$ cat src/rtl/fifo_uart_tx_pkg.sv
// ---------------------------------------------------------------------------
// fifo_uart_tx_pkg
// Shared definitions for the FIFO-draining UART transmitter:
//   - FIFO_DATA_W    : byte width shared with the synchronous FIFO
//   - FRAME_BITS_8N1 : bits in one 8N1 frame (start + 8 data + stop)
//   - state_t        : transmitter FSM state encoding
//   - even_parity    : parity bit for the optional PARITY state
// ---------------------------------------------------------------------------
package fifo_uart_tx_pkg;

   localparam int FIFO_DATA_W    = 8;
   localparam int FRAME_BITS_8N1 = 10;

   typedef enum logic [2:0] {
      ST_IDLE   = 3'd0,
      ST_POP    = 3'd1,
      ST_LATCH  = 3'd2,
      ST_START  = 3'd3,
      ST_DATA   = 3'd4,
      ST_PARITY = 3'd5,
      ST_STOP   = 3'd6
   } state_t;

   // Even parity: the extra bit makes the total count of ones even.
   function automatic logic even_parity(input logic [FIFO_DATA_W-1:0] b);
      return ^b;
   endfunction

endpackage

$ cat src/rtl/fifo_uart_tx_if.sv
// ---------------------------------------------------------------------------
// fifo_uart_tx_if
// Groups the FIFO read port, the enable and the serial/status outputs of
// fifo_uart_tx.
//   master : environment side (drives tx_enable, fifo_empty, fifo_data)
//   slave  : transmitter side (drives fifo_rd_en, tx, busy, bytes_sent)
// ---------------------------------------------------------------------------
interface fifo_uart_tx_if #(
   parameter int DATA_W = 8,
   parameter int CNT_W  = 16
) ();

   logic              tx_enable;
   logic              fifo_empty;
   logic [DATA_W-1:0] fifo_data;
   logic              fifo_rd_en;
   logic              tx;
   logic              busy;
   logic [CNT_W-1:0]  bytes_sent;

   modport master (
      output tx_enable, fifo_empty, fifo_data,
      input  fifo_rd_en, tx, busy, bytes_sent
   );

   modport slave (
      input  tx_enable, fifo_empty, fifo_data,
      output fifo_rd_en, tx, busy, bytes_sent
   );

endinterface

$ cat src/rtl/fifo_uart_tx_baud_tick_gen.sv
// ---------------------------------------------------------------------------
// baud_tick_gen
// Counts 0..CLKS_PER_BIT-1 and flags the last cycle of each bit period.
//   clk   : system clock
//   rst   : asynchronous active-low reset
//   clr   : synchronous clear back to 0 (held while no bit is being timed)
//   tick  : high during the last cycle of a bit period
// ---------------------------------------------------------------------------
module baud_tick_gen #(
   parameter int CLKS_PER_BIT = 16
) (
   input  logic clk,
   input  logic rst,
   input  logic clr,
   output logic tick
);

   localparam int            CW   = $clog2(CLKS_PER_BIT);
   localparam logic [CW-1:0] LAST = CW'(CLKS_PER_BIT - 1);

   logic [CW-1:0] cnt_q;
   logic [CW-1:0] cnt_d;

   // Next count: clear, wrap at the end of a bit, or advance.
   always_comb begin
      cnt_d = cnt_q;
      if (clr) begin
         cnt_d = {CW{1'b0}};
      end else if (cnt_q == LAST) begin
         cnt_d = {CW{1'b0}};
      end else begin
         cnt_d = cnt_q + CW'(1);
      end
   end

   // Counter register.
   always_ff @(posedge clk or negedge rst) begin
      if (!rst) begin
         cnt_q <= {CW{1'b0}};
      end else begin
         cnt_q <= cnt_d;
      end
   end

   assign tick = (cnt_q == LAST);

endmodule

$ cat src/rtl/fifo_uart_tx.sv
// ---------------------------------------------------------------------------
// fifo_uart_tx
// Drains the synchronous FIFO and sends every byte as a UART frame on tx,
// LSB first: start(0), 8 data bits, [even parity], stop(1).
// Ports:
//   clk  : system clock, rising edge
//   rst  : asynchronous active-low reset
//   bus  : fifo_uart_tx_if.slave
//            tx_enable  in  start new frames (looked at only when deciding
//                           whether to pop the next byte)
//            fifo_empty in  FIFO empty flag
//            fifo_data  in  FIFO read data, valid one cycle after fifo_rd_en
//            fifo_rd_en out one-cycle pop strobe per byte
//            tx         out serial line, idle high, registered
//            busy       out high in every state except IDLE
//            bytes_sent out completed-frame count, wraps
// Configuration macro: FIFO_UART_TX_PARITY_EN adds an even-parity bit
// between the data bits and the stop bit.
// ---------------------------------------------------------------------------
module fifo_uart_tx
   import fifo_uart_tx_pkg::*;
#(
   parameter int DATA_W       = FIFO_DATA_W,
   parameter int CLKS_PER_BIT = 16,
   parameter int CNT_W        = 16
) (
   input  logic           clk,
   input  logic           rst,
   fifo_uart_tx_if.slave  bus
);

   localparam int               IDX_W        = $clog2(DATA_W);
   // Index of the final data bit of a frame.
   localparam logic [IDX_W-1:0] BIT_IDX_LAST = IDX_W'(FRAME_BITS_8N1 - 3);

   state_t              state_q, state_d;
   logic [IDX_W-1:0]    bit_idx_q, bit_idx_d;
   logic [DATA_W-1:0]   shift_q, shift_d;
   logic [CNT_W-1:0]    bytes_q, bytes_d;
   logic                rd_en_q, rd_en_d;
   logic                busy_q, busy_d;
   logic                tx_q, tx_d;
   logic                baud_clr_s;
   logic                tick_s;
   logic                can_pop_s;

   assign can_pop_s = bus.tx_enable && !bus.fifo_empty;

   // The bit timer only runs inside START/DATA/PARITY/STOP and restarts on
   // every state change.
   assign baud_clr_s = (state_d != state_q) || (state_q == ST_IDLE) ||
                       (state_q == ST_POP) || (state_q == ST_LATCH);

   baud_tick_gen #(
      .CLKS_PER_BIT (CLKS_PER_BIT)
   ) u_baud (
      .clk  (clk),
      .rst  (rst),
      .clr  (baud_clr_s),
      .tick (tick_s)
   );

   // Next-state, datapath and registered-output values.
   always_comb begin
      state_d   = state_q;
      bit_idx_d = bit_idx_q;
      shift_d   = shift_q;
      bytes_d   = bytes_q;
      case (state_q)
         ST_IDLE: begin
            if (can_pop_s) begin
               state_d = ST_POP;
            end else begin
               state_d = ST_IDLE;
            end
         end
         ST_POP: begin
            state_d = ST_LATCH;
         end
         ST_LATCH: begin
            // FIFO read data is valid now, one cycle after the pop strobe.
            shift_d   = bus.fifo_data;
            bit_idx_d = {IDX_W{1'b0}};
            state_d   = ST_START;
         end
         ST_START: begin
            if (tick_s) begin
               state_d = ST_DATA;
            end else begin
               state_d = ST_START;
            end
         end
         ST_DATA: begin
            if (tick_s) begin
               if (bit_idx_q == BIT_IDX_LAST) begin
`ifdef FIFO_UART_TX_PARITY_EN
                  state_d = ST_PARITY;
`else
                  state_d = ST_STOP;
`endif
               end else begin
                  bit_idx_d = bit_idx_q + IDX_W'(1);
               end
            end else begin
               state_d = ST_DATA;
            end
         end
`ifdef FIFO_UART_TX_PARITY_EN
         ST_PARITY: begin
            if (tick_s) begin
               state_d = ST_STOP;
            end else begin
               state_d = ST_PARITY;
            end
         end
`endif
         ST_STOP: begin
            if (tick_s) begin
               bytes_d = bytes_q + CNT_W'(1);
               // Back-to-back frames skip IDLE entirely.
               if (can_pop_s) begin
                  state_d = ST_POP;
               end else begin
                  state_d = ST_IDLE;
               end
            end else begin
               state_d = ST_STOP;
            end
         end
         default: begin
            state_d = ST_IDLE;
         end
      endcase

      rd_en_d = (state_d == ST_POP);
      busy_d  = (state_d != ST_IDLE);

      // tx follows the current state one cycle later, from a flop.
      case (state_q)
         ST_START:  tx_d = 1'b0;
         ST_DATA:   tx_d = shift_q[bit_idx_q];
`ifdef FIFO_UART_TX_PARITY_EN
         ST_PARITY: tx_d = even_parity(shift_q);
`endif
         default:   tx_d = 1'b1;
      endcase
   end

   // State, datapath and output registers.
   always_ff @(posedge clk or negedge rst) begin
      if (!rst) begin
         state_q   <= ST_IDLE;
         bit_idx_q <= {IDX_W{1'b0}};
         shift_q   <= {DATA_W{1'b0}};
         bytes_q   <= {CNT_W{1'b0}};
         rd_en_q   <= 1'b0;
         busy_q    <= 1'b0;
         tx_q      <= 1'b1;
      end else begin
         state_q   <= state_d;
         bit_idx_q <= bit_idx_d;
         shift_q   <= shift_d;
         bytes_q   <= bytes_d;
         rd_en_q   <= rd_en_d;
         busy_q    <= busy_d;
         tx_q      <= tx_d;
      end
   end

   assign bus.fifo_rd_en = rd_en_q;
   assign bus.busy       = busy_q;
   assign bus.tx         = tx_q;
   assign bus.bytes_sent = bytes_q;

endmodule
$ cat src/flat_wrapper.sv
// flat-port wrapper written by rule: the top's interface ports become plain ports
module fifo_uart_tx_flat import fifo_uart_tx_pkg::*;
#(
   parameter int DATA_W       = FIFO_DATA_W,
   parameter int CLKS_PER_BIT = 16,
   parameter int CNT_W        = 16
)
  (clk, rst, bus_tx_enable, bus_fifo_empty, bus_fifo_data, bus_fifo_rd_en, bus_tx, bus_busy, bus_bytes_sent);
  fifo_uart_tx_if #(.DATA_W(DATA_W), .CNT_W(CNT_W)) bus_i ();
  input  logic clk;
  input  logic rst;
  input wire logic [$bits(bus_i.tx_enable)-1:0] bus_tx_enable;
  input wire logic [$bits(bus_i.fifo_empty)-1:0] bus_fifo_empty;
  input wire logic [$bits(bus_i.fifo_data)-1:0] bus_fifo_data;
  output wire logic [$bits(bus_i.fifo_rd_en)-1:0] bus_fifo_rd_en;
  output wire logic [$bits(bus_i.tx)-1:0] bus_tx;
  output wire logic [$bits(bus_i.busy)-1:0] bus_busy;
  output wire logic [$bits(bus_i.bytes_sent)-1:0] bus_bytes_sent;
  assign bus_i.tx_enable = bus_tx_enable;
  assign bus_i.fifo_empty = bus_fifo_empty;
  assign bus_i.fifo_data = bus_fifo_data;
  assign bus_fifo_rd_en = bus_i.fifo_rd_en;
  assign bus_tx = bus_i.tx;
  assign bus_busy = bus_i.busy;
  assign bus_bytes_sent = bus_i.bytes_sent;
  fifo_uart_tx #(.DATA_W(DATA_W), .CLKS_PER_BIT(CLKS_PER_BIT), .CNT_W(CNT_W)) u_core (.clk(clk), .rst(rst), .bus(bus_i));
endmodule
$ cat config.mk
export PLATFORM = asap7
export DESIGN_NAME = fifo_uart_tx_flat
export DESIGN_NICKNAME = d
export VERILOG_FILES = /design/src/rtl/fifo_uart_tx_pkg.sv /design/src/rtl/fifo_uart_tx_if.sv /design/src/rtl/fifo_uart_tx_baud_tick_gen.sv /design/src/rtl/fifo_uart_tx.sv /design/src/flat_wrapper.sv
export SDC_FILE = /design/constraint.sdc
export NUM_CORES = 1
export LEC_CHECK = 0
export ABC_AREA = 1
export BUFFER_PORTS_ARGS = -buffer_cell BUFx4_ASAP7_75t_R
export CORE_MARGIN = 1.2
export CORE_UTILIZATION = 36
export CORNER = TC
export DETAILED_ROUTE_END_ITERATION = 10
export PLACE_DENSITY = 0.6
export SLEW_MARGIN = 30
export SYNTH_ARGS = -nofsm -noshare
export SYNTH_HDL_FRONTEND = slang
export SYNTH_HIERARCHICAL = 1
export SYNTH_MINIMUM_KEEP_SIZE = 0
export SYNTH_SLANG_ARGS = --single-unit
$ cat constraint.sdc
# times in ps, capacitances in fF
create_clock -name clk -period 400 [get_ports clk]
set_input_delay 60 -clock clk [delete_from_list [all_inputs] [get_ports clk]]
set_output_delay 60 -clock clk [all_outputs]
set_load 1 [all_outputs]
==> metrics, run 1 <==
family with the most delay on the worst path compound AO/OA/AOI/OAI gates; clock net sink count 37; drc violations 0; first-pass GRT wire length 747 um; final setup fails 0; actual slew at the worst max-slew pin 146.9 ps; CP Capture Type register; arrival time at the worst endpoint 362 ps; Fin. Hold Viols 0; Wirelength per Cell about 1.3 um; Syn-to-layout area delta 23.83%; Clock Latency Late Sink 52 ps; post-synth top area share 47.86%; post-layout min period 326.6 ps; Netlist cell types 27; Yosys top cell by area DFFASRHQNx1; Tot GR Track Use under 10%; status complete, no violations; Chip Width 11.42 um; Die Span Y 11.42 um; Reg clk slew, reported paths 35 ps; diode count 0; CP max-delay cell DFFASRHQNx1; Fin Clk Skew 5.480 ps; RSZ-0062 raised after global routing no; final worst slack ~73 ps; CP max FO 5; placed wire-length estimate 330.3 um; root buf cell BUFx2; CP startpoint kind register; hold_buf cts 0; htree depth 2; final hold slack 18.31 ps; worst min path class in2async; worst ir drop on vdd 0.002917 V; Top FF cell, synth DFFASRHQNx1; Crit path largest cell delay 90 ps; flops & latches, synth 37; FFs w/ async S/R, synth 100.0%; reg2reg setup slack 73 ps; largest net degree at the start of global routing 38; FF-to-FF End u_core/u_baud/cnt_q[1]; CTS buffer count 5; Fin Setup TNS 0 ps; simple-gate share of the synthesized area 25.27%; Port Buffers 30; Clock Path Buffers 2; synth cell count leaders DFFASRHQNx1 (37), INVx1 (32), NOR2x1 (31), NAND2x1 (18), AO21x1 (16); fin crit share 81.64%; Compound-Gate Fraction of Synth Area 14.48%; Final nets 281; Max Freq 3062 MHz; synthesized-area fraction occupied by adder cells 0%; pre-CTS WS roughly 70 ps; setup bufs post-CTS 0; largest family of logic cells by synthesized area simple AND/OR/NAND/NOR gates; Die Area about 130 um2; CTS tree done; core area 77.45 um2; leak pwr between 20 and 30 nW; Yosys warning total 34; Top Ports 31; ratio of cells with drive above 1 in the final layout 27.41%; Starting Density 37.84%; worst path cell trace NOR2x2 -> AND3x4 -> INVx1 -> NOR2x1 -> AOI22x1 -> AO21x1 -> AO21x1 -> INVx1 -> OAI21x1 -> AOI21x1; post-synthesis xor/xnor area fraction 4.925%; Max-Cap Viols 0; Post-Syn Area 29.31 um2; Syn Area/Cell 0.1465 um2; top-count cell post-synth DFFASRHQNx1; antenna viol nets, final 0; vias in the first global route 1669; post-synthesis sequential area ratio 47.86%; Setup CP Type reg2reg; Initial DRT Pass Iterations 2; post-synthesis cell count 200; Final GP Congestion 0.5201; top cells by area, synth DFFASRHQNx1 (48%), NOR2x1 (9.3%), NAND2x1 (5.4%); pwr dens 8909 nW/um2; row count 32; post-cts gate resize count 0; RR Startpoint u_core/u_baud/cnt_q[0]; grt total ovfl 0; Req. time, crit path 436 ps; Avg Vias per Cell 5.222; buffers and inverters on the worst path 2; DRT iter0 DRCs 8; Slew Viols, Final 0; routed vias 1744; final wirelength 425 um; Max-slew headroom 54.08%; R2R depth 10
[cells by family after synthesis]
kind of cell / Yosys count
and+or+nand+nor: 71
buffers and inverters: 41
AOI/OAI and AO/OA: 40
DFF: 37
xor gates and xnor gates: 9
other: 2
[power by group]
part | internal, mW | switching (mW)
clock | 0.0360 | 0.0350
sequential | 0.110 | 0.0241
combinational | 0.0507 | 0.0670
total | 0.197 | 0.126
[cell usage in the layout (no fill, tap or decap), drive strengths merged, types with 2 or more instances in the layout]
master | Yosys | routed
AO21 | 16 | 16
AOI22 | 2 | 2
XOR2 | 9 | 9
BUF | 3 | 38
DFFASRHQN | 37 | 37
INV | 38 | 38
AOI21 | 9 | 9
AND2 | 5 | 5
OA21 | 2 | 2
OAI21 | 9 | 9
NAND2 | 22 | 22
TIEHI | 2 | 37
AND3 | 3 | 3
NOR3 | 3 | 3
NOR2 | 36 | 36
[per-stage QoR]
stage               area, um2  std cells  utilization [%]  power (mW)
global route            36.29        334            46.86      0.3384
floorplan               30.84        235                -      0.2443
detailed placement      35.44        326            45.76      0.2566
global placement        35.44        326            45.76      0.2560
finish                  36.29        334            46.86      0.3233
CTS                     36.29        334            46.86      0.3271
[registers in the layout (all words and copies together), names as in the netlist]
signal	flops
u_core/bus.fifo_rd_en	1
u_core/bus.bytes_sent	16
u_core/bus.tx	1
u_core/bit_idx_q	3
u_core/state_q	3
u_core/u_baud/cnt_q	4
u_core/bus.busy	1
u_core/shift_q	8
[cell type report]
| type | count | area (um2) |
|---|---|---|
| clock buffer | 8 | 0.8456 |
| fill | 423 | 41.16 |
| inverter | 38 | 1.779 |
| multi-input combinational | 120 | 13.09 |
| sequential | 37 | 14.03 |
| tap | 64 | 1.866 |
| tie | 37 | 1.618 |
| timing repair buffer | 30 | 3.062 |
[how the worst max path moves through the flow]
stage                                        end                    from  cells past startpoint  slack [ps]
after floorplan           u_core/u_baud/cnt_q[1]  u_core/u_baud/cnt_q[0]                     11          73
after global placement    u_core/u_baud/cnt_q[1]  u_core/u_baud/cnt_q[0]                     10          75
after detailed placement  u_core/u_baud/cnt_q[1]  u_core/u_baud/cnt_q[0]                     10          70
after CTS                 u_core/u_baud/cnt_q[1]  u_core/u_baud/cnt_q[0]                     10          72
after global routing      u_core/u_baud/cnt_q[1]  u_core/u_baud/cnt_q[0]                     10          59
final                     u_core/u_baud/cnt_q[1]  u_core/u_baud/cnt_q[0]                     10          73
[routing by layer]
layer / vias up / routed length, um / share of wire (%) / global-route usage (%)
M1: 709 / - / - / -
M2: 956 / 185 / 44 / 9.995
M3: 62 / 197 / 46 / 7.938
M4: 17 / 28 / 6.6 / 1.733
M5: 0 / 14 / 3.3 / 1.359
M6: 0 / 0 / 0 / 0
M7: - / 0 / 0 / 0
[worst register-to-register path: cells and delay by family, from the launching register on]
kind	cells	stage delay, ps
compound gates	5	107
buf+inv	2	39
flops	1	90
simple gates	3	76
Power figures use the tool's default switching activity.
==> inputs of run 2 (changes only) <==
PLACE_DENSITY = 0.62   (was 0.6)
clock period = 295 ps   (was 400 ps; I/O delays follow)
==> metrics, run 2 (synthesized netlist as in run 1, its figures left out) <==
Fin Setup TNS 0 ps; first-pass GRT wire length 765 um; worst ir drop on vdd roughly 0.0045 V; grt total ovfl 0; actual slew at the worst max-slew pin approximately 96 ps; ratio of cells with drive above 1 in the final layout 31.29%; Clock Path Buffers 2; leak pwr roughly 28 nW; fill count between 400 and 500; placed wire-length estimate 347.1 um; Power Total roughly 0.44 mW; CP dominant cell by count NOR2x2; post-layout min period 284.8 ps; pwr dens 12010 nW/um2; worst path cell trace NOR2x2 -> AND3x4 -> INVx3 -> NOR2x2 -> AOI22x1 -> AO21x2 -> AO21x1 -> INVx2 -> OAI21x1 -> AOI21x1; Crit path largest cell delay 77 ps; Port Buffers 30; clock net sink count 37; diode count 0; arrival time at the worst endpoint 325 ps; Top Ports 31; CTS tree done; most frequent cells in the layout DFFASRHQNx1 (37), TIEHIx1 (37), BUFx4 (30), INVx1 (30), NOR2x1 (29); Fin Clk Skew between 4 and 5 ps; Flop pwr share 39.5%; Max-slew headroom 69.95%; Area after DPL around 36 um2; Syn-to-layout area delta 26.32%; final wirelength 444 um; Setup CP Type reg2reg; Inst Count DP 332; final worst slack 10.19 ps; drc violations 0; Reg clk slew, reported paths 36 ps; Chip Width between 10 and 15 um; worst min path class in2reg; Tot GR Track Use 4.403%; combinational power share 41.2%; Largest register FFs 16; sw power 0.1802 mW; Avg Vias per Cell 5.105; CP Capture Type register; htree depth 2; Slew Viols, Final 0; DRT iter0 DRCs 23; Post-Layout Cell Count 342; CP max-delay cell DFFASRHQNx1; Die Area 130.5 um2; Die Span Y 11.42 um; Fin. Hold Viols 0; pre-CTS WS around 7.0 ps; fin crit share 96.54%; largest net degree at the start of global routing 38; Internal 0.2644 mW; core area a little under 80 um2; CTS buffer count 5; Wirelength per Cell 1.298 um; buffers and inverters on the worst path 2; row count 32; Max-Cap Viols 0; Max Freq 3511 MHz; final setup fails 0; Clock Latency Late Sink roughly 53 ps; Clock power frac 19.3%; status complete, no violations; Final nets 289; Final Cell Area around 37 um2; Starting Density 37.84%; Final GP Congestion between 0.5 and 0.6; routed vias 1746; family with the most delay on the worst path compound AO/OA/AOI/OAI gates; Net Sw Frac 40.53%; RSZ-0062 raised after global routing no; root buf cell BUFx2; final hold slack 10.98 ps; Req. time, crit path 335 ps; antenna viol nets, final 0; CP max FO 4; final core area utilization 47.80%; CP startpoint kind register; Initial DRT Pass Iterations 2; vias in the first global route 1714
[run 2: cell count changes in the layout (fill, tap and decap cells not counted)]
cell    change
INVx1       -2
NOR2x1      -2
AO21x2      +1
NOR2x2      +2
AO21x1      -1
INVx2       +1
BUFx3       +7
BUFx10      -1
INVx3       +3
[run 2: power groups by stage]
stage	sequential, mW	combinational (mW)	clock (mW)
global placement	0.180	0.180	0
CTS	0.177	0.181	0.0878
global route	0.178	0.195	0.0911
finish	0.176	0.183	0.0856
detailed placement	0.181	0.180	0
floorplan	0.184	0.149	0
[run 2: metal layers]
layer  GRT usage, %  vias to the layer above  wire length [um]
M2            10.10                      950               191
M1                -                      725                 -
M6                0                        0                 0
M7                0                        -                 0
M5            1.699                        0                14
M4            1.674                       17                28
M3            8.144                       54               209
[run 2: timing repair]
item	in CTS	in global routing
endpoints found under the setup margin	0	3
gates resized for setup	0	2
setup buffers	0	1
hold endpoints to repair	0	1
hold buffers	0	1
[run 2: path summary, 6_finish.rpt]
check / start / slack, ps / cells after the start / end
worst max-delay path: u_core/u_baud/cnt_q[0] / 10 / 10 / u_core/u_baud/cnt_q[1]
worst min-delay path: bus_fifo_data[0] / 11 / 2 / u_core/shift_q[0]
worst max register to register: u_core/u_baud/cnt_q[0] / 10 / 10 / u_core/u_baud/cnt_q[1]
worst min register to register: u_core/bus.bytes_sent[14] / 57 / 1 / u_core/bus.bytes_sent[14]
max in group asynchronous: rst / 230 / 2 / u_core/bus.tx
min in group asynchronous: rst / 15 / 2 / u_core/u_baud/cnt_q[1]
[run 2: cell type report]
class                           count  area (um2)  share of cell area (%)
Inverter                           38       1.823                   4.923
Clock buffer                        6      0.5686                   1.536
Tap cell                           64       1.866                   5.041
Multi-Input combinational cell    120       13.22                   35.72
Sequential cell                    37       14.03                   37.89
Tie cell                           37       1.618                   4.372
Timing Repair Buffer               38       3.747                   10.12
Clock inverter                      2      0.1458                  0.3939
